This design was run with a modified .lib file in place of the original IHP SG13G2 PDK's. Gate delays, capacitances and power were changed (see the excerpt below), so these are not the results of the original IHP SG13G2. The PDK's .lef, .gds and wire RC files are unchanged.

`config.mk`:
```
export PLATFORM = ihp-sg13g2
export DESIGN_NAME = shift_add_mult_ctrl
export DESIGN_NICKNAME = d
export VERILOG_FILES = /design/src/rtl/shift_add_mult_ctrl.sv
export SDC_FILE = /design/constraint.sdc
export NUM_CORES = 1
export LEC_CHECK = 0
export BUFFER_PORTS_ARGS = -buffer_cell sg13g2_buf_2
export CAP_MARGIN = 25
export CORE_MARGIN = 18
export CORE_UTILIZATION = 52
export CTS_BUF_LIST = sg13g2_buf_4 sg13g2_buf_8 sg13g2_buf_16
export DETAILED_ROUTE_END_ITERATION = 10
export HOLD_SLACK_MARGIN = 0.06
export LIB_FILES = /design/modified/sg13g2_stdcell_typ_1p20V_25C.lib
export PLACE_DENSITY = 0.77
export SKIP_CTS_REPAIR_TIMING = 1
export SYNTH_ARGS = -nofsm -noshare
export SYNTH_HDL_FRONTEND = slang
export SYNTH_SLANG_ARGS = --single-unit
```
`constraint.sdc`:
```
create_clock -name clock -period 0.8 [get_ports clock]
set_input_delay 0.04 -clock clock [delete_from_list [all_inputs] [get_ports clock]]
set_output_delay 0.04 -clock clock [all_outputs]
set_load 0.02 [all_outputs]
```
`src/rtl/shift_add_mult_ctrl.sv`:
```
// Sequential shift-and-add unsigned multiplier with start/busy/done handshake.
// The result register holds the last product while the next multiply runs.
module shift_add_mult_ctrl #(
  parameter  int MCAND_W = 7,
  parameter  int MPLR_W  = 4,
  localparam int PROD_W  = MCAND_W + MPLR_W
) (
  input  logic               clock,
  input  logic               clear,
  input  logic               start,
  input  logic [MCAND_W-1:0] mcand,
  input  logic [MPLR_W-1:0]  mplr,
  output logic               busy,
  output logic               done,
  output logic [PROD_W-1:0]  product
);

  localparam int CNT_W = (MPLR_W > 1) ? $clog2(MPLR_W) : 1;

  typedef enum logic [1:0] {IDLE, LOAD, RUN, DONE} state_t;

  state_t               state_q, state_d;
  logic                 c_q, c_d;
  logic [MCAND_W-1:0]   a_q, a_d;
  logic [MPLR_W-1:0]    q_q, q_d;
  logic [MCAND_W-1:0]   m_q, m_d;
  logic [CNT_W-1:0]     cnt_q, cnt_d;
  logic [PROD_W-1:0]    prod_q, prod_d;

  logic [MCAND_W:0]     sum;
  logic [PROD_W+1:0]    shifted;

  // C is always 0 at the start of a step (the shift clears it), so {C,A}
  // is the same as {0,A}; reading it keeps the classic {C,A}+M datapath.
  assign sum     = {c_q, a_q} + (q_q[0] ? {1'b0, m_q} : '0);
  assign shifted = {1'b0, sum, q_q} >> 1;

  always_ff @(posedge clock or posedge clear) begin
    if (clear) begin
      state_q <= IDLE;
      c_q     <= 1'b0;
      a_q     <= '0;
      q_q     <= '0;
      m_q     <= '0;
      cnt_q   <= '0;
      prod_q  <= '0;
    end else begin
      state_q <= state_d;
      c_q     <= c_d;
      a_q     <= a_d;
      q_q     <= q_d;
      m_q     <= m_d;
      cnt_q   <= cnt_d;
      prod_q  <= prod_d;
    end
  end

  always_comb begin
    state_d = state_q;
    c_d     = c_q;
    a_d     = a_q;
    q_d     = q_q;
    m_d     = m_q;
    cnt_d   = cnt_q;
    prod_d  = prod_q;
    case (state_q)
      IDLE: begin
        if (start) begin
          m_d     = mcand;
          q_d     = mplr;
          state_d = LOAD;
        end
      end
      LOAD: begin
        c_d     = 1'b0;
        a_d     = '0;
        cnt_d   = '0;
        state_d = RUN;
      end
      RUN: begin
        c_d   = shifted[PROD_W];
        a_d   = shifted[PROD_W-1:MPLR_W];
        q_d   = shifted[MPLR_W-1:0];
        cnt_d = cnt_q + CNT_W'(1);
        if (cnt_q == CNT_W'(MPLR_W - 1)) begin
          prod_d  = shifted[PROD_W-1:0];
          state_d = DONE;
        end
      end
      DONE: begin
        if (start) begin
          m_d     = mcand;
          q_d     = mplr;
          state_d = LOAD;
        end else begin
          state_d = IDLE;
        end
      end
      default: state_d = IDLE;
    endcase
  end

  assign busy    = (state_q == LOAD) || (state_q == RUN);
  assign done    = (state_q == DONE);
  assign product = prod_q;

endmodule

```
`ihp-sg13g2_excerpts/config.mk`:
```
# Some lines of ihp-sg13g2/config.mk
# The design's config.mk overrides what is set with ?=.
export DONT_USE_CELLS += \
sg13g2_lgcp_1 \
sg13g2_sighold \
sg13g2_slgcp_1 \
sg13g2_dfrbp_2
export MIN_ROUTING_LAYER    ?= Metal2
export MAX_ROUTING_LAYER    ?= Metal5
```
`ihp-sg13g2_excerpts/tech.lef`:
```
# Some lines of ihp-sg13g2/lef/sg13g2_tech.lef
LAYER Metal1
  TYPE ROUTING ;
  DIRECTION HORIZONTAL ;
  PITCH 0.42 ;
  WIDTH 0.16 ;
END Metal1
LAYER Metal2
  TYPE ROUTING ;
  DIRECTION VERTICAL ;
  PITCH 0.48 ;
  WIDTH 0.20 ;
END Metal2
LAYER Metal3
  TYPE ROUTING ;
  DIRECTION HORIZONTAL ;
  PITCH 0.42 ;
  WIDTH 0.20 ;
END Metal3
LAYER Metal4
  TYPE ROUTING ;
  DIRECTION VERTICAL ;
  PITCH 0.48 ;
  WIDTH 0.20 ;
END Metal4
LAYER Metal5
  TYPE ROUTING ;
  DIRECTION HORIZONTAL ;
  PITCH 0.42 ;
  WIDTH 0.20 ;
END Metal5
# Some lines of ihp-sg13g2/lef/sg13g2_stdcell.lef
SITE CoreSite
  CLASS CORE ;
  SIZE 0.48 BY 3.78 ;
END CoreSite
```
`ihp-sg13g2_excerpts/setRC.tcl`:
```
# Some lines of ihp-sg13g2/setRC.tcl
# Resistance in kohm and capacitance in pF, per um of wire. Final timing uses extracted values instead.
set_layer_rc -layer Metal2 -resistance 2.53519E-03 -capacitance 1.69121E-04
set_layer_rc -layer Metal3 -resistance 1.54329E-03 -capacitance 1.82832E-04
set_layer_rc -layer Metal4 -resistance 6.31424E-04 -capacitance 1.66454E-04
set_layer_rc -layer Metal5 -resistance 6.84051E-04 -capacitance 8.57431E-05
set_wire_rc -signal -resistance 2.07259E-03 -capacitance 1.73072E-04
set_wire_rc -clock -resistance 2.48603E-03 -capacitance 1.44812E-04
```
`ihp-sg13g2_excerpts/modified/cells.lib`:
```
/* Modified .lib (not the original IHP SG13G2 values) */
/* Excerpt of the modified library that the flow read. Cells: for some kinds of gate, the type with
   the most instances after synthesis of run 1. Some cells of the worst setup path after layout of
   run 1 are included. Delay tables are given for some arcs of that path, cut to the rows and
   columns near its slews and loads. Of an arc's conditions, only those that set its delay on the
   path are kept. The other tables are samples, cut to their first index points. Everything else is
   left out. */
/* /design/modified/sg13g2_stdcell_typ_1p20V_25C.lib (modified) */
library (sg13g2_stdcell_typ_1p20V_25C) {
  delay_model : table_lookup;
  capacitive_load_unit (1,pf);
  leakage_power_unit : "1pW";
  time_unit : "1ns";
  voltage_unit : "1V";
  nom_voltage : 1.2;
  power_lut_template (POWER_7x7ds1) {
    variable_1 : input_transition_time;
    variable_2 : total_output_net_capacitance;
  }
  lu_table_template (TIMING_DELAY_7x7ds1) {
    variable_1 : input_net_transition;
    variable_2 : total_output_net_capacitance;
  }
  power_lut_template (passive_POWER_7x1ds1) {
    variable_1 : input_transition_time;
  }
  cell (sg13g2_a22oi_1) {
    area : 10.8486;
    cell_leakage_power : 201.354;
    pin (Y) {
      direction : "output";
      function : "!((A1*A2)+(B1*B2))";
      timing () {
        related_pin : "B1";
        timing_sense : negative_unate;
        timing_type : combinational;
        when : "(A1 * !A2)";
        cell_fall (TIMING_DELAY_7x7ds1) {
          index_1 ("0.0186, 0.0966");
          index_2 ("0.001, 0.0234");
          values ( \
            "0.0239666, 0.080839", \
            "0.0396951, 0.103563" \
          );
        }
      }
    }
    pin (A1) {
      direction : "input";
      capacitance : 0.00316568;
    }
    pin (A2) {
      direction : "input";
      capacitance : 0.0031576;
    }
    pin (B1) {
      direction : "input";
      capacitance : 0.00309863;
    }
    pin (B2) {
      direction : "input";
      capacitance : 0.0030757;
    }
  }
  cell (sg13g2_and2_1) {
    area : 9.072;
    cell_leakage_power : 156.875;
    pin (X) {
      direction : "output";
      function : "(A*B)";
    }
    pin (A) {
      direction : "input";
      capacitance : 0.00305107;
    }
    pin (B) {
      direction : "input";
      capacitance : 0.00304334;
    }
  }
  cell (sg13g2_and4_2) {
    area : 16.3296;
    pin (X) {
      direction : "output";
      function : "(A*B*C*D)";
      timing () {
        related_pin : "B";
        timing_sense : positive_unate;
        timing_type : combinational;
        cell_rise (TIMING_DELAY_7x7ds1) {
          index_1 ("0.0186, 0.0966, 0.174, 0.3294");
          index_2 ("0.001, 0.0468");
          values ( \
            "0.0950673, 0.15577", \
            "0.113933, 0.174595", \
            "0.129965, 0.191314", \
            "0.155979, 0.219231" \
          );
        }
      }
    }
    pin (A) {
      direction : "input";
      capacitance : 0.0028484;
    }
    pin (B) {
      direction : "input";
      capacitance : 0.0029911;
    }
    pin (C) {
      direction : "input";
      capacitance : 0.00298847;
    }
    pin (D) {
      direction : "input";
      capacitance : 0.00299652;
    }
  }
  cell (sg13g2_buf_2) {
    area : 9.072;
    pin (X) {
      direction : "output";
      function : "A";
      timing () {
        related_pin : "A";
        timing_sense : positive_unate;
        timing_type : combinational;
        cell_fall (TIMING_DELAY_7x7ds1) {
          index_1 ("0.0186, 0.0966");
          index_2 ("0.001, 0.0468");
          values ( \
            "0.0402915, 0.0808949", \
            "0.0642369, 0.105698" \
          );
        }
      }
    }
    pin (A) {
      direction : "input";
      capacitance : 0.00254068;
    }
  }
  cell (sg13g2_buf_4) {
    area : 14.5152;
    cell_leakage_power : 667.961;
    pin (X) {
      direction : "output";
      function : "A";
    }
    pin (A) {
      direction : "input";
      capacitance : 0.00359109;
    }
  }
  cell (sg13g2_dfrbpq_1) {
    area : 48.9888;
    cell_leakage_power : 566.673;
    pin (Q) {
      direction : "output";
      function : "IQ";
    }
    pin (CLK) {
      direction : "input";
      capacitance : 0.00274198;
      internal_power () {
        rise_power (passive_POWER_7x1ds1) {
          index_1 ("0.0186, 0.0966");
          values ( \
            "0.0150236, 0.0144983" \
          );
        }
      }
    }
    pin (D) {
      direction : "input";
      capacitance : 0.00140542;
    }
    pin (RESET_B) {
      direction : "input";
      capacitance : 0.00503579;
    }
    ff (IQ,IQN) {
      clear : "RESET_B'";
      clocked_on : "CLK";
      next_state : "D";
    }
  }
  cell (sg13g2_dfrbpq_2) {
    area : 50.8032;
    pin (Q) {
      direction : "output";
      function : "IQ";
      timing () {
        related_pin : "CLK";
        timing_sense : non_unate;
        timing_type : rising_edge;
        cell_rise (TIMING_DELAY_7x7ds1) {
          index_1 ("0.0186, 0.0966");
          index_2 ("0.001, 0.0468");
          values ( \
            "0.0887639, 0.1268", \
            "0.108665, 0.146696" \
          );
        }
      }
    }
    pin (CLK) {
      direction : "input";
      capacitance : 0.00275127;
    }
    pin (D) {
      direction : "input";
      capacitance : 0.00140905;
    }
    pin (RESET_B) {
      direction : "input";
      capacitance : 0.00507941;
    }
    ff (IQ,IQN) {
      clear : "RESET_B'";
      clocked_on : "CLK";
      next_state : "D";
    }
  }
  cell (sg13g2_inv_1) {
    area : 5.4432;
    cell_leakage_power : 108.366;
    pin (Y) {
      direction : "output";
      function : "!(A)";
      timing () {
        related_pin : "A";
        timing_sense : negative_unate;
        timing_type : combinational;
        cell_rise (TIMING_DELAY_7x7ds1) {
          index_1 ("0.0186, 0.0966, 0.174");
          index_2 ("0.001, 0.0234, 0.039");
          values ( \
            "0.0121332, 0.0500892, 0.0756008", \
            "0.0235017, 0.0751536, 0.101682", \
            "0.029181, 0.0950077, 0.12463" \
          );
        }
      }
    }
    pin (A) {
      direction : "input";
      capacitance : 0.00289612;
    }
  }
  cell (sg13g2_mux2_1) {
    area : 18.144;
    cell_leakage_power : 362.118;
    pin (X) {
      direction : "output";
      function : "(!S*A0)+(S*A1)";
      timing () {
        related_pin : "A0";
        timing_sense : positive_unate;
        timing_type : combinational;
        cell_rise (TIMING_DELAY_7x7ds1) {
          index_1 ("0.0186, 0.0966, 0.174");
          index_2 ("0.001, 0.0234");
          values ( \
            "0.0583219, 0.110455", \
            "0.0845385, 0.136917", \
            "0.102379, 0.155416" \
          );
        }
      }
    }
    pin (A0) {
      direction : "input";
      capacitance : 0.00342008;
    }
    pin (A1) {
      direction : "input";
      capacitance : 0.00354807;
    }
    pin (S) {
      direction : "input";
      capacitance : 0.00621188;
    }
  }
  cell (sg13g2_nand2_1) {
    area : 7.2576;
    cell_leakage_power : 134.055;
    pin (Y) {
      direction : "output";
      function : "!(A*B)";
      internal_power () {
        related_pin : "B";
        rise_power (POWER_7x7ds1) {
          index_1 ("0.0186, 0.0966");
          index_2 ("0.001, 0.0234, 0.039");
          values ( \
            "0.00293477, 0.00315674, 0.00311961", \
            "0.00270525, 0.00295194, 0.00295975" \
          );
        }
      }
    }
    pin (A) {
      direction : "input";
      capacitance : 0.00369399;
    }
    pin (B) {
      direction : "input";
      capacitance : 0.00381199;
    }
  }
  cell (sg13g2_nand3_1) {
    area : 9.072;
    pin (Y) {
      direction : "output";
      function : "!(A*B*C)";
      timing () {
        related_pin : "A";
        timing_sense : negative_unate;
        timing_type : combinational;
        cell_rise (TIMING_DELAY_7x7ds1) {
          index_1 ("0.0186, 0.0966, 0.174");
          index_2 ("0.001, 0.0234");
          values ( \
            "0.0243377, 0.0849178", \
            "0.0468295, 0.12575", \
            "0.0579904, 0.158197" \
          );
        }
      }
    }
    pin (A) {
      direction : "input";
      capacitance : 0.00368611;
    }
    pin (B) {
      direction : "input";
      capacitance : 0.00385215;
    }
    pin (C) {
      direction : "input";
      capacitance : 0.00381334;
    }
  }
  cell (sg13g2_nor2_1) {
    area : 7.2576;
    cell_leakage_power : 120.239;
    pin (Y) {
      direction : "output";
      function : "!(A+B)";
    }
    pin (A) {
      direction : "input";
      capacitance : 0.00367922;
    }
    pin (B) {
      direction : "input";
      capacitance : 0.00353206;
    }
  }
  cell (sg13g2_nor4_2) {
    area : 21.7728;
    pin (Y) {
      direction : "output";
      function : "!(A+B+C+D)";
      timing () {
        related_pin : "B";
        timing_sense : negative_unate;
        timing_type : combinational;
        cell_fall (TIMING_DELAY_7x7ds1) {
          index_1 ("0.0186, 0.0966");
          index_2 ("0.001, 0.0468");
          values ( \
            "0.0276227, 0.0807365", \
            "0.0584455, 0.126764" \
          );
        }
      }
    }
    pin (A) {
      direction : "input";
      capacitance : 0.00696824;
    }
    pin (B) {
      direction : "input";
      capacitance : 0.00691776;
    }
    pin (C) {
      direction : "input";
      capacitance : 0.00686319;
    }
    pin (D) {
      direction : "input";
      capacitance : 0.0066961;
    }
  }
  cell (sg13g2_o21ai_1) {
    area : 9.072;
    cell_leakage_power : 173.497;
    pin (Y) {
      direction : "output";
      function : "!((A1+A2)*B1)";
      timing () {
        related_pin : "A2";
        timing_sense : negative_unate;
        timing_type : combinational;
        cell_rise (TIMING_DELAY_7x7ds1) {
          index_1 ("0.0186, 0.0966");
          index_2 ("0.001, 0.0234");
          values ( \
            "0.0374296, 0.138473", \
            "0.0562543, 0.161275" \
          );
        }
      }
      internal_power () {
        related_pin : "B1";
        rise_power (POWER_7x7ds1) {
          index_1 ("0.0186, 0.0966");
          index_2 ("0.001, 0.0234, 0.039");
          values ( \
            "0.00179519, 0.00233957, 0.00233149", \
            "0.00163261, 0.00208938, 0.00213069" \
          );
        }
      }
    }
    pin (A1) {
      direction : "input";
      capacitance : 0.00407958;
    }
    pin (A2) {
      direction : "input";
      capacitance : 0.00404213;
    }
    pin (B1) {
      direction : "input";
      capacitance : 0.00388365;
    }
  }
  cell (sg13g2_or4_1) {
    area : 14.5152;
    cell_leakage_power : 234.566;
    pin (X) {
      direction : "output";
      function : "(A+B+C+D)";
    }
    pin (A) {
      direction : "input";
      capacitance : 0.00256197;
    }
    pin (B) {
      direction : "input";
      capacitance : 0.00247218;
    }
    pin (C) {
      direction : "input";
      capacitance : 0.00243975;
    }
    pin (D) {
      direction : "input";
      capacitance : 0.00235847;
    }
  }
  cell (sg13g2_or4_2) {
    area : 16.3296;
    pin (X) {
      direction : "output";
      function : "(A+B+C+D)";
      timing () {
        related_pin : "D";
        timing_sense : positive_unate;
        timing_type : combinational;
        cell_fall (TIMING_DELAY_7x7ds1) {
          index_1 ("0.0186, 0.0966");
          index_2 ("0.001, 0.0468, 0.078");
          values ( \
            "0.127038, 0.198698, 0.229555", \
            "0.144641, 0.216128, 0.246997" \
          );
        }
      }
    }
    pin (A) {
      direction : "input";
      capacitance : 0.00254224;
    }
    pin (B) {
      direction : "input";
      capacitance : 0.00247018;
    }
    pin (C) {
      direction : "input";
      capacitance : 0.00243887;
    }
    pin (D) {
      direction : "input";
      capacitance : 0.00235428;
    }
  }
  cell (sg13g2_xnor2_1) {
    area : 14.5152;
    cell_leakage_power : 255.145;
    pin (Y) {
      direction : "output";
      function : "!(A^B)";
      timing () {
        related_pin : "A";
        timing_sense : non_unate;
        timing_type : combinational;
        cell_rise (TIMING_DELAY_7x7ds1) {
          index_1 ("0.0186, 0.0966, 0.174");
          index_2 ("0.001, 0.0234");
          values ( \
            "0.0310058, 0.106257", \
            "0.0467045, 0.124592", \
            "0.0564569, 0.140429" \
          );
        }
      }
    }
    pin (A) {
      direction : "input";
      capacitance : 0.00528448;
    }
    pin (B) {
      direction : "input";
      capacitance : 0.00478301;
    }
  }
}
```
Results with the modified .lib:
* Cells and area after synthesis of run 1, for the excerpt's cell types
** Cells by type
- o21ai_1 :: count 35, area of all instances 317.5 sq um
- dfrbpq_1 :: count 33, area of all instances 1616.6 sq um
- nand2_1 :: count 33, area of all instances 239.5 sq um
- nand3_1 :: count 13, area of all instances 117.9 sq um
- inv_1 :: count 13, area of all instances 70.8 sq um
- mux2_1 :: count 10, area of all instances 181.4 sq um
- a22oi_1 :: count 8, area of all instances 86.8 sq um
- nor2_1 :: count 8, area of all instances 58.1 sq um
- xnor2_1 :: count 7, area of all instances 101.6 sq um
- and2_1 :: count 6, area of all instances 54.4 sq um
- buf_4 :: count 4, area of all instances 58.1 sq um
- and4_2 :: count 2, area of all instances 32.7 sq um
- or4_1 :: count 2, area of all instances 29.0 sq um
- buf_2 :: count 2, area of all instances 18.1 sq um
- nor4_2 :: count 1, area of all instances 21.8 sq um
- or4_2 :: count 1, area of all instances 16.3 sq um
- other types (18) :: count 45, area of all instances 504.4 sq um
- total :: count 223, area of all instances 3525.1 sq um

* Cell delays on the worst setup path of the routed design of run 1
Loads are pin plus wire capacitance. Wire resistance can move a delay away from a plain table lookup.
** Launch
- Path kind :: register to register
- Launch clock arrival :: 0.1337 ns
** Arc by arc
- dfrbpq_2 :: pins CLK->Q, edges rise->rise, wire delay to the input 0.0000 ns, input transition 0.0241 ns, load 0.0251 pF, cell delay 0.1101 ns, arrival at the output 0.2437 ns
- a22oi_1 :: pins B1->Y, edges rise->fall, wire delay to the input 0.0001 ns, input transition 0.0331 ns, load 0.0090 pF, cell delay 0.0478 ns, arrival at the output 0.2916 ns
- buf_1 :: pins A->X, edges fall->fall, wire delay to the input 0.0001 ns, input transition 0.0463 ns, load 0.0097 pF, cell delay 0.0566 ns, arrival at the output 0.3483 ns
- o21ai_1 :: pins A2->Y, edges fall->rise, wire delay to the input 0.0001 ns, input transition 0.0259 ns, load 0.0128 pF, cell delay 0.0924 ns, arrival at the output 0.4408 ns
- and4_2 :: pins B->X, edges rise->rise, wire delay to the input 0.0001 ns, input transition 0.0994 ns, load 0.0082 pF, cell delay 0.1240 ns, arrival at the output 0.5649 ns
- nor4_2 :: pins B->Y, edges rise->fall, wire delay to the input 0.0000 ns, input transition 0.0313 ns, load 0.0036 pF, cell delay 0.0357 ns, arrival at the output 0.6007 ns
- buf_2 :: pins A->X, edges fall->fall, wire delay to the input 0.0000 ns, input transition 0.0274 ns, load 0.0185 pF, cell delay 0.0584 ns, arrival at the output 0.6591 ns
- or4_2 :: pins D->X, edges fall->fall, wire delay to the input 0.0003 ns, input transition 0.0266 ns, load 0.0043 pF, cell delay 0.1341 ns, arrival at the output 0.7935 ns
- nand3_1 :: pins A->Y, edges fall->rise, wire delay to the input 0.0000 ns, input transition 0.0368 ns, load 0.0022 pF, cell delay 0.0329 ns, arrival at the output 0.8264 ns
** At the end point
- Arrival time :: 0.8264 ns
- Data required time :: 0.8714 ns
- Slack :: 0.0450 ns

Results with the modified .lib:
==> results.py, run 1 <==
metrics = {
    "synth": {
        "syn_inst": 223,
        "yosys_warnings": 1,
        "ys_seq_elements": 33,
        "syn_area_per_cell_um2": 15.8,
        "synthesis.nets": 237,
        "synth_top_area_share_pct": 45.9,
        "syn-cell-area_um2": 3530,
        "synthDistinctLibCells": 34,
        "synthMostInstantiatedCell": "o21ai_1",
        "synth.cells.most_frequent": "35 x o21ai_1, 33 x dfrbpq_1, 33 x nand2_1",
        "synth_top_cell_by_area": "dfrbpq_1",
        "yosys-top-cells-area": "dfrbpq_1 46%, o21ai_1 9.0%, nand2_1 6.8%",
        "ys.flop_type": "dfrbpq_1",
        "ys_seq_area_share_pct": 45.9,
    },
    "floorplan": {
        "die_w_um": 118,
        "io_pins": 27,
        "tap_cells": 0,
        "rows": 21,
        "dieArea_um2": 14000,
        "die_h_um": 118,
        "core_area_um2": 6520,
        "start_util_pct": 54.1,
    },
    "timing": {
        "timing.hold.ws_ps": 67.4,
        "finalSetupTns_ps": 0,
        "slew_headroom_pct": 91.8,
        "max_freq_mhz": 1320,
        "finalHoldViolCount": 0,
        "finalCriticalPeriod_ps": 755,
        "fin_ws_ps": 45.0,
        "tightest_slew_ps": 206,
        "drv_slew": 0,
        "setup_viol": 0,
        "period_share_pct": 94.4,
        "grt_setup_unrepaired": "yes",
        "drv_fanout": 0,
        "finClkSkew_ps": 4.63,
    },
    "critical_path": {
        "r2r-end": "product[8]",
        "critPathLaunchType": "flop",
        "crit_arrival_ps": 830,
        "cp-end-kind": "flop",
        "crit_path_max_incr_delay_ps": 130,
        "worst_path_max_delay_cell": "or4_2",
        "critPathRequiredTime_ps": 870,
        "rrSetupSlack_ps": 50,
        "path_cells": "a22oi_1, buf_1, o21ai_1, and4_2, nor4_2, buf_2, or4_2, nand3_1",
        "crit_fanout": 5,
        "critPathCapture": "product[8]",
        "r2r-start": "m_q[1]",
        "reg2regPathDepth": 8,
        "timing.critical_path.from": "m_q[1]",
        "critical_path_class": "flop to flop",
    },
    "placed_design": {
        "placed_cell_area_um2": 3820,
        "numPortBuffers": 26,
        "place_inst": 268,
        "dp_worst_setup_slack_ps": 8.50,
        "place_congestion": 0.465,
        "dp_hpwl_mm": 4.75,
    },
    "clock_network": {
        "clk_path_buf_depth": 2,
        "cts_tree": "done",
        "cts_buffers": 9,
        "cts_root_buf": "buf_4",
        "htree_num_levels": 3,
        "clock_latency_ps": 140,
        "clk_pin_slew_worst_paths_ps": 30,
        "cts.sinks": 33,
    },
    "drt": {
        "via_per_inst": 6.06,
        "wl_per_cell_um": 21.8,
        "ant_nets": 0,
        "vias": 1829,
        "drc": 0,
        "finalWirelength_mm": 6.59,
        "drt_first_pass_iters": 5,
        "drtIter0Drc": 71,
    },
    "cells_and_area": {
        "fin_nets": 311,
        "synthToLayoutAreaGrowth_pct": 20.3,
        "multiInputGateArea_um2": 1670,
        "antenna_cells": 0,
        "regArea_um2": 1630,
        "drive_above_1_share_pct": 18.5,
        "final_area_um2": 4240,
        "fill_cells": 352,
        "fin_cells": 302,
    },
    "outcome": {
        "run_status": "complete, no violations",
    },
    "power_and_ir_drop": {
        "ir_drop_v": 0.0287,
        "p_int_w": 0.00728,
        "power.density_nw_per_um2": 2340,
        "seqPwrFrac_pct": 48.7,
        "combPwrFrac_pct": 39.1,
        "clock_power_share_pct": 12.2,
        "total_leakage_power_nw": 286,
        "netSwitchingFraction_pct": 26.7,
        "p_sw_w": 0.00265,
    },
    "global_routing": {
        "grt_pass1_wl_mm": 10.4,
        "overflow": 0,
        "grt_start_max_net_pins": 9,
        "grt_usage_pct": 6.70,
        "antenna_found_initial": 0,
        "grt_pass1_vias": 1766,
    },
    "run": {
        "max_cap_violations": 0,
    },
    "hold_path": {
        "min_path_type": "input pin to flop",
    },
}
-- worst max-delay path, delay by kind of cell (launching register included) --
kind,cells,cell delay (ps)
buffers and inverters,2,120
flip-flops,1,110
AND/OR/NAND/NOR,4,320
AO/OA/AOI/OAI,2,140
-- per-layer routing --
layer | track usage, % | part of all wire (%) | vias up | wire length (µm)
Metal1 | - | - | 954 | -
Metal2 | 16.4 | 49 | 818 | 3230
Metal3 | 10.9 | 44 | 54 | 2930
Metal4 | 0.136 | 6.1 | 3 | 399
Metal5 | 0 | 0.50 | - | 33
-- layout make-up --
type,count,share of cell area [%]
Timing Repair Buffer,75,16.4
Sequential cell,33,38.4
Multi-Input combinational cell,164,39.4
Clock inverter,7,0.898
Inverter,14,1.84
Clock buffer,9,3.08
-- registers in the layout (all words and copies together), names as in the netlist --
name / count
q_q: 4
state_q: 2
a_q: 7
m_q: 7
product: 11
cnt_q: 2
-- layout by cell type, fill, tap and decap left out --
master,count
dlygate4sd3_1,10
or4_1,2
mux2_1,10
inv_2,1
a21oi_1,7
nor2b_1,2
nor3_1,3
xor2_1,1
a22oi_1,8
inv_1,20
buf_1,35
dfrbpq_2,6
a221oi_1,4
and4_2,2
o21ai_1,35
and3_1,1
or3_1,1
buf_4,10
or2_2,2
nor4_2,2
dfrbpq_1,27
nor2_1,8
xnor2_1,7
nor2_2,2
nand2_1,33
or4_2,1
nand3_1,13
a21o_1,3
or2_1,2
nand3b_1,1
nand2_2,1
and2_1,6
nand2b_1,7
buf_2,29
-- stage by stage --
| stage | total power, W | util, % |
|---|---|---|
| after floorplan | 0.00769 | - |
| after global placement | 0.00838 | 58.7 |
| after detailed placement | 0.00845 | 58.7 |
| after CTS | 0.00971 | 61.3 |
| after global routing | 0.0104 | 65.1 |
| final | 0.00993 | 65.1 |
-- power by group through the flow --
stage          Sequential (W)  Combinational (W)  Clock [W]
6_report              0.00484            0.00388    0.00121
5_1_grt               0.00489            0.00421    0.00132
4_1_cts               0.00480            0.00367    0.00124
3_5_place_dp          0.00482            0.00362          0
3_3_place_gp          0.00480            0.00358          0
2_1_floorplan         0.00481            0.00288          0
-- how the worst min path moves through the flow --
| stage | startpoint | cells past startpoint | slack, ps | to |
|---|---|---|---|---|
| final | start | 3 | 70 | q_q[2] |
| after global routing | start | 3 | 60 | q_q[2] |
| after CTS | mcand[6] | 2 | 20 | m_q[6] |
| after detailed placement | product[7] | 2 | 160 | product[7] |
| after global placement | product[0] | 2 | 160 | product[0] |
| after floorplan | mplr[0] | 2 | 120 | q_q[0] |
-- cell families after synthesis --
logic type                Yosys count  share of synthesized area, %
AOI/OAI and AO/OA                  57                          16.0
muxes                              10                          5.15
buffers and inverters              26                          7.00
DFF                                33                          45.9
xor gates and xnor gates            8                          3.29
and+or+nand+nor                    89                          22.7
(Power assumes the default switching activity.)
==> inputs of run 2 (changes only) <==
--- a/config.mk
+++ b/config.mk
@@ -5,10 +5,11 @@
 export SDC_FILE = /design/constraint.sdc
 export NUM_CORES = 1
 export LEC_CHECK = 0
+export ABC_AREA = 1
 export BUFFER_PORTS_ARGS = -buffer_cell sg13g2_buf_2
 export CAP_MARGIN = 25
 export CORE_MARGIN = 18
-export CORE_UTILIZATION = 52
+export CORE_UTILIZATION = 51
 export CTS_BUF_LIST = sg13g2_buf_4 sg13g2_buf_8 sg13g2_buf_16
 export DETAILED_ROUTE_END_ITERATION = 10
 export HOLD_SLACK_MARGIN = 0.06
Results with the modified .lib:
==> run 2 against run 1 <==
First-iteration DRC count rose by 4.2%. Routed wire length fell by 23%. Synthesized cell count fell by 16%. Via count fell by 27%. Setup slack improved by 39 ps. Power fell by 11%.
==> results.py, run 2 <==
metrics = {
    "placed_design": {
        "dp_worst_setup_slack_ps": 80.9,
        "place_congestion": 0.468,
        "dp_hpwl_mm": 3.67,
        "numPortBuffers": 26,
    },
    "timing": {
        "setup_viol": 0,
        "finClkSkew_ps": 2.11,
        "fin_ws_ps": 83.7,
        "tightest_slew_ps": 184,
        "grt_setup_unrepaired": "no",
        "slew_headroom_pct": 92.6,
        "drv_slew": 0,
        "timing.hold.ws_ps": 68.5,
        "finalSetupTns_ps": 0,
        "finalCriticalPeriod_ps": 716,
        "period_share_pct": 89.5,
        "finalHoldViolCount": 0,
        "drv_fanout": 0,
        "max_freq_mhz": 1400,
    },
    "critical_path": {
        "critPathLaunchType": "flop",
        "crit_arrival_ps": 790,
        "crit_fanout": 6,
        "cp-end-kind": "flop",
        "critPathRequiredTime_ps": 880,
        "r2r-end": "product[9]",
        "r2r-start": "q_q[0]",
        "critical_path_class": "flop to flop",
        "rrSetupSlack_ps": 80,
        "reg2regPathDepth": 8,
    },
    "synth": {
        "syn-cell-area_um2": 2990,
        "synthMostInstantiatedCell": "inv_1",
        "synth_top_area_share_pct": 54.1,
        "yosys-top-cells-area": "dfrbpq_1 54%, a21oi_1 8.2%, inv_1 6.9%",
        "synth-compound-area-share_pct": 14.7,
        "ys.flop_type": "dfrbpq_1",
        "synth_top_cell_by_area": "dfrbpq_1",
        "syn_area_per_cell_um2": 15.9,
        "synthXorXnorAreaFrac_pct": 5.83,
        "synth_comb_area_leader": "compound AO/OA/AOI/OAI gates",
        "synthesis.nets": 202,
        "synth_mux_area_share_pct": 1.21,
        "synth.cells.most_frequent": "38 x inv_1, 33 x dfrbpq_1, 27 x a21oi_1",
        "ys_seq_elements": 33,
        "yosys_warnings": 1,
        "ys_seq_area_share_pct": 54.1,
        "synthDistinctLibCells": 23,
        "synthSimpleGateAreaFrac_pct": 14.3,
        "syn_inst": 188,
    },
    "cells_and_area": {
        "largest_reg_flops": 11,
        "final_common_cell": "inv_1",
        "fin_nets": 259,
        "synthToLayoutAreaGrowth_pct": 21.7,
        "drive_above_1_share_pct": 21.2,
        "antenna_cells": 0,
        "fin_util_pct": 63.1,
        "layout_common_cells": "45 x inv_1, 32 x dfrbpq_1, 28 x buf_2",
    },
    "global_routing": {
        "grt_start_max_net_pins": 9,
        "grt_pass1_vias": 1339,
        "grt_usage_pct": 5.98,
        "overflow": 0,
        "antenna_found_initial": 0,
        "grt_pass1_wl_mm": 8.16,
    },
    "power_and_ir_drop": {
        "ir_drop_v": 0.0159,
        "total_leakage_power_nw": 268,
        "total_power_w": 0.00880,
        "power.density_nw_per_um2": 2420,
    },
    "floorplan": {
        "dieArea_um2": 12700,
        "die_w_um": 113,
        "rows": 20,
        "die_h_um": 113,
        "io_pins": 27,
        "core_area_um2": 5770,
        "tap_cells": 0,
        "start_util_pct": 51.8,
    },
    "clock_network": {
        "clk_pin_slew_worst_paths_ps": 30,
        "htree_num_levels": 3,
        "cts_tree": "done",
        "clock_latency_ps": 140,
        "cts_buffers": 9,
        "cts_root_buf": "buf_4",
        "clk_path_buf_depth": 2,
        "cts.sinks": 33,
    },
    "run": {
        "max_cap_violations": 0,
    },
    "drt": {
        "finalWirelength_mm": 5.05,
        "drc": 0,
        "drtIter0Drc": 74,
        "via_per_inst": 5.34,
        "drt_first_pass_iters": 4,
        "vias": 1335,
        "wl_per_cell_um": 20.2,
        "ant_nets": 0,
    },
    "hold_path": {
        "hold_end": "q_q[3]",
        "hold_path_startpoint": "mplr[3]",
        "min_path_type": "input pin to flop",
        "whs_path_depth": 4,
    },
    "outcome": {
        "run_status": "complete, no violations",
    },
}
[run 2: critical path, cell delays in order (launching register included)]
cell and delay (ps):
dfrbpq_2 120, and3_1 90, a21oi_1 60, o21ai_1 60, a21oi_1 70, o21ai_1 70
a21oi_1 50, xnor2_1 60, a21o_1 70
[run 2: cells by family after synthesis]
group                  after synthesis
XOR/XNOR                            12
multiplexers                         2
AO/OA/AOI/OAI                       46
AND/OR/NAND/NOR                     48
buffers and inverters               47
flip-flops                          33
[run 2: worst max path at each step]
stage                          start          to  slack (ps)
final                         q_q[0]  product[9]          80
after detailed placement      q_q[0]      a_q[6]          80
after floorplan           state_q[0]      m_q[2]         150
after global routing          q_q[0]  product[8]          20
after CTS                     q_q[0]  product[9]          70
after global placement        q_q[0]      a_q[6]         110
[run 2: cell type report]
cell class	instances	area, µm²
fill	308	2130
multi-input combinational	108	1080
timing repair buffer	51	528
inverter	42	243
sequential	33	1620
clock inverter	7	38.1
clock buffer	9	131
[run 2: report_power, final]
| part | internal [W] | total [W] | switching, W |
|---|---|---|---|
| logic | 0.00147 | 0.00286 | 0.00139 |
| registers | 0.00442 | 0.00471 | 0.000287 |
| clock network | 0.000809 | 0.00123 | 0.000425 |
[run 2: layer usage]
metal   routed length [µm]  track usage [%]  vias to the layer above
Metal1                   -                -                      730
Metal2                2910             16.1                      589
Metal3                2030             8.73                       16
Metal4                 101                0                        0
Metal5                   0                0                        -
[run 2: through the flow]
step	cells	cell area, µm²
floorplan	188	2990
global placement	223	3290
detailed placement	223	3290
CTS	239	3460
global route	250	3640
finish	250	3640
==> inputs of run 3 (changes only) <==
--- a/config.mk
+++ b/config.mk
@@ -14,6 +14,7 @@
 export DETAILED_ROUTE_END_ITERATION = 10
 export HOLD_SLACK_MARGIN = 0.06
 export LIB_FILES = /design/modified/sg13g2_stdcell_typ_1p20V_25C.lib
+export MAX_ROUTING_LAYER = Metal4
 export PLACE_DENSITY = 0.77
 export SKIP_CTS_REPAIR_TIMING = 1
 export SYNTH_ARGS = -nofsm -noshare
Results with the modified .lib:
==> run 3 against run 2 <==
Largest cell class unchanged. Clock power is essentially flat. Worst hold slack is essentially flat. Critical path type unchanged. Clock skew is essentially flat. Highest routed layer unchanged. Via count shrank 1.6%. Critical endpoint unchanged. Cell count is the same. Non-clock buffer count is the same.
==> results.py, run 3 (synthesis results as in run 2) <==
metrics = {
    "placed_design": {
        "numPortBuffers": 26,
        "dp_hpwl_mm": 3.67,
        "place_congestion": 0.576,
    },
    "cells_and_area": {
        "drive_above_1_share_pct": 21.2,
        "antenna_cells": 0,
        "fill_cells": 308,
        "largest_reg_flops": 11,
        "multiInputGateArea_um2": 1080,
        "regArea_um2": 1620,
        "layout_common_cells": "45 x inv_1, 32 x dfrbpq_1, 28 x buf_2",
        "fin_util_pct": 63.1,
        "final_common_cell": "inv_1",
        "fin_nets": 259,
        "synthToLayoutAreaGrowth_pct": 21.7,
    },
    "timing": {
        "period_share_pct": 88.7,
        "finClkSkew_ps": 1.65,
        "tightest_slew_ps": 189,
        "setup_viol": 0,
        "max_freq_mhz": 1410,
        "finalSetupTns_ps": 0,
        "grt_setup_unrepaired": "no",
        "timing.hold.ws_ps": 68.2,
        "drv_slew": 0,
        "finalHoldViolCount": 0,
        "finalCriticalPeriod_ps": 710,
        "slew_headroom_pct": 92.5,
        "drv_fanout": 0,
    },
    "clock_network": {
        "cts_root_buf": "buf_4",
        "cts_buffers": 9,
        "cts_tree": "done",
        "clk_pin_slew_worst_paths_ps": 30,
        "clk_path_buf_depth": 2,
        "cts.sinks": 33,
        "clock_latency_ps": 140,
        "htree_num_levels": 3,
    },
    "floorplan": {
        "io_pins": 27,
        "tap_cells": 0,
        "core_area_um2": 5770,
        "dieArea_um2": 12700,
        "start_util_pct": 51.8,
        "die_h_um": 113,
        "rows": 20,
        "die_w_um": 113,
    },
    "global_routing": {
        "grt_pass1_vias": 1347,
        "grt_pass1_wl_mm": 8.18,
        "overflow": 0,
        "grt_usage_pct": 8.34,
        "antenna_found_initial": 0,
        "grt_start_max_net_pins": 9,
    },
    "power_and_ir_drop": {
        "total_leakage_power_nw": 268,
        "power.density_nw_per_um2": 2420,
        "total_power_w": 0.00881,
        "ir_drop_v": 0.0159,
    },
    "critical_path": {
        "crit_fanout": 6,
        "crit_arrival_ps": 790,
        "cp-end-kind": "flop",
        "critPathLaunchType": "flop",
        "critPathRequiredTime_ps": 880,
        "critical_path_class": "flop to flop",
    },
    "drt": {
        "drtIter0Drc": 68,
        "wl_metal3_mm": 2.03,
        "wl_metal2_mm": 2.97,
        "drc": 0,
        "ant_nets": 0,
        "metal4_length_um": 56,
        "wl_per_cell_um": 20.2,
        "via_per_inst": 5.26,
        "vias": 1314,
        "finalWirelength_mm": 5.05,
        "drt_first_pass_iters": 4,
    },
    "hold_path": {
        "min_path_type": "input pin to flop",
    },
    "outcome": {
        "run_status": "complete, no violations",
    },
    "run": {
        "max_cap_violations": 0,
    },
}
==> run 3: cell counts in the layout (fill, tap and decap cells not counted) <==
No cell type changed its count.
==> run 3: layout make-up <==
class	count	share of cell area, %
Clock buffer	9	3.59
Inverter	42	6.68
Sequential cell	33	44.5
Multi-Input combinational cell	108	29.7
Clock inverter	7	1.05
Timing Repair Buffer	51	14.5
==> run 3: final timing paths <==
path | startpoint | end | slack (ps) | depth (start not counted)
max | q_q[0] | product[9] | 90 | 8
min | mplr[3] | q_q[3] | 70 | 4
max reg2reg | q_q[0] | product[9] | 90 | 8
min reg2reg | cnt_q[0] | cnt_q[0] | 170 | 1
max in group asynchronous | clear | m_q[2] | 500 | 4
min in group asynchronous | clear | q_q[2] | 80 | 2
==> run 3: worst max-delay path: stages, from the launching register on <==
cell and delay (ps):
dfrbpq_2 120, and3_1 90, a21oi_1 60, o21ai_1 60, a21oi_1 70, o21ai_1 70, a21oi_1 50, xnor2_1 60
a21o_1 70
==> run 3: routing by layer <==
layer / GRT usage (%) / share of wire, % / vias to the layer above
Metal5: - / 0 / -
Metal4: 0 / 1.1 / 0
Metal3: 8.64 / 40 / 13
Metal2: 16.3 / 59 / 571
Metal1: - / - / 730
==> run 3: power breakdown <==
group	total, W	internal [W]	switching [W]
sequential	0.00471	0.00442	0.000288
clock	0.00123	0.000809	0.000423
combinational	0.00287	0.00147	0.00140
total	0.00881	0.00670	0.00211
==> run 3: per-stage QoR <==
stage | setup slack, ps | cells | instance area (µm²)
global route | 21.0 | 250 | 3640
detailed placement | 80.9 | 223 | 3290
finish | 90.4 | 250 | 3640
floorplan | 147 | 188 | 2990
global placement | 112 | 223 | 3290
CTS | 70.0 | 239 | 3460
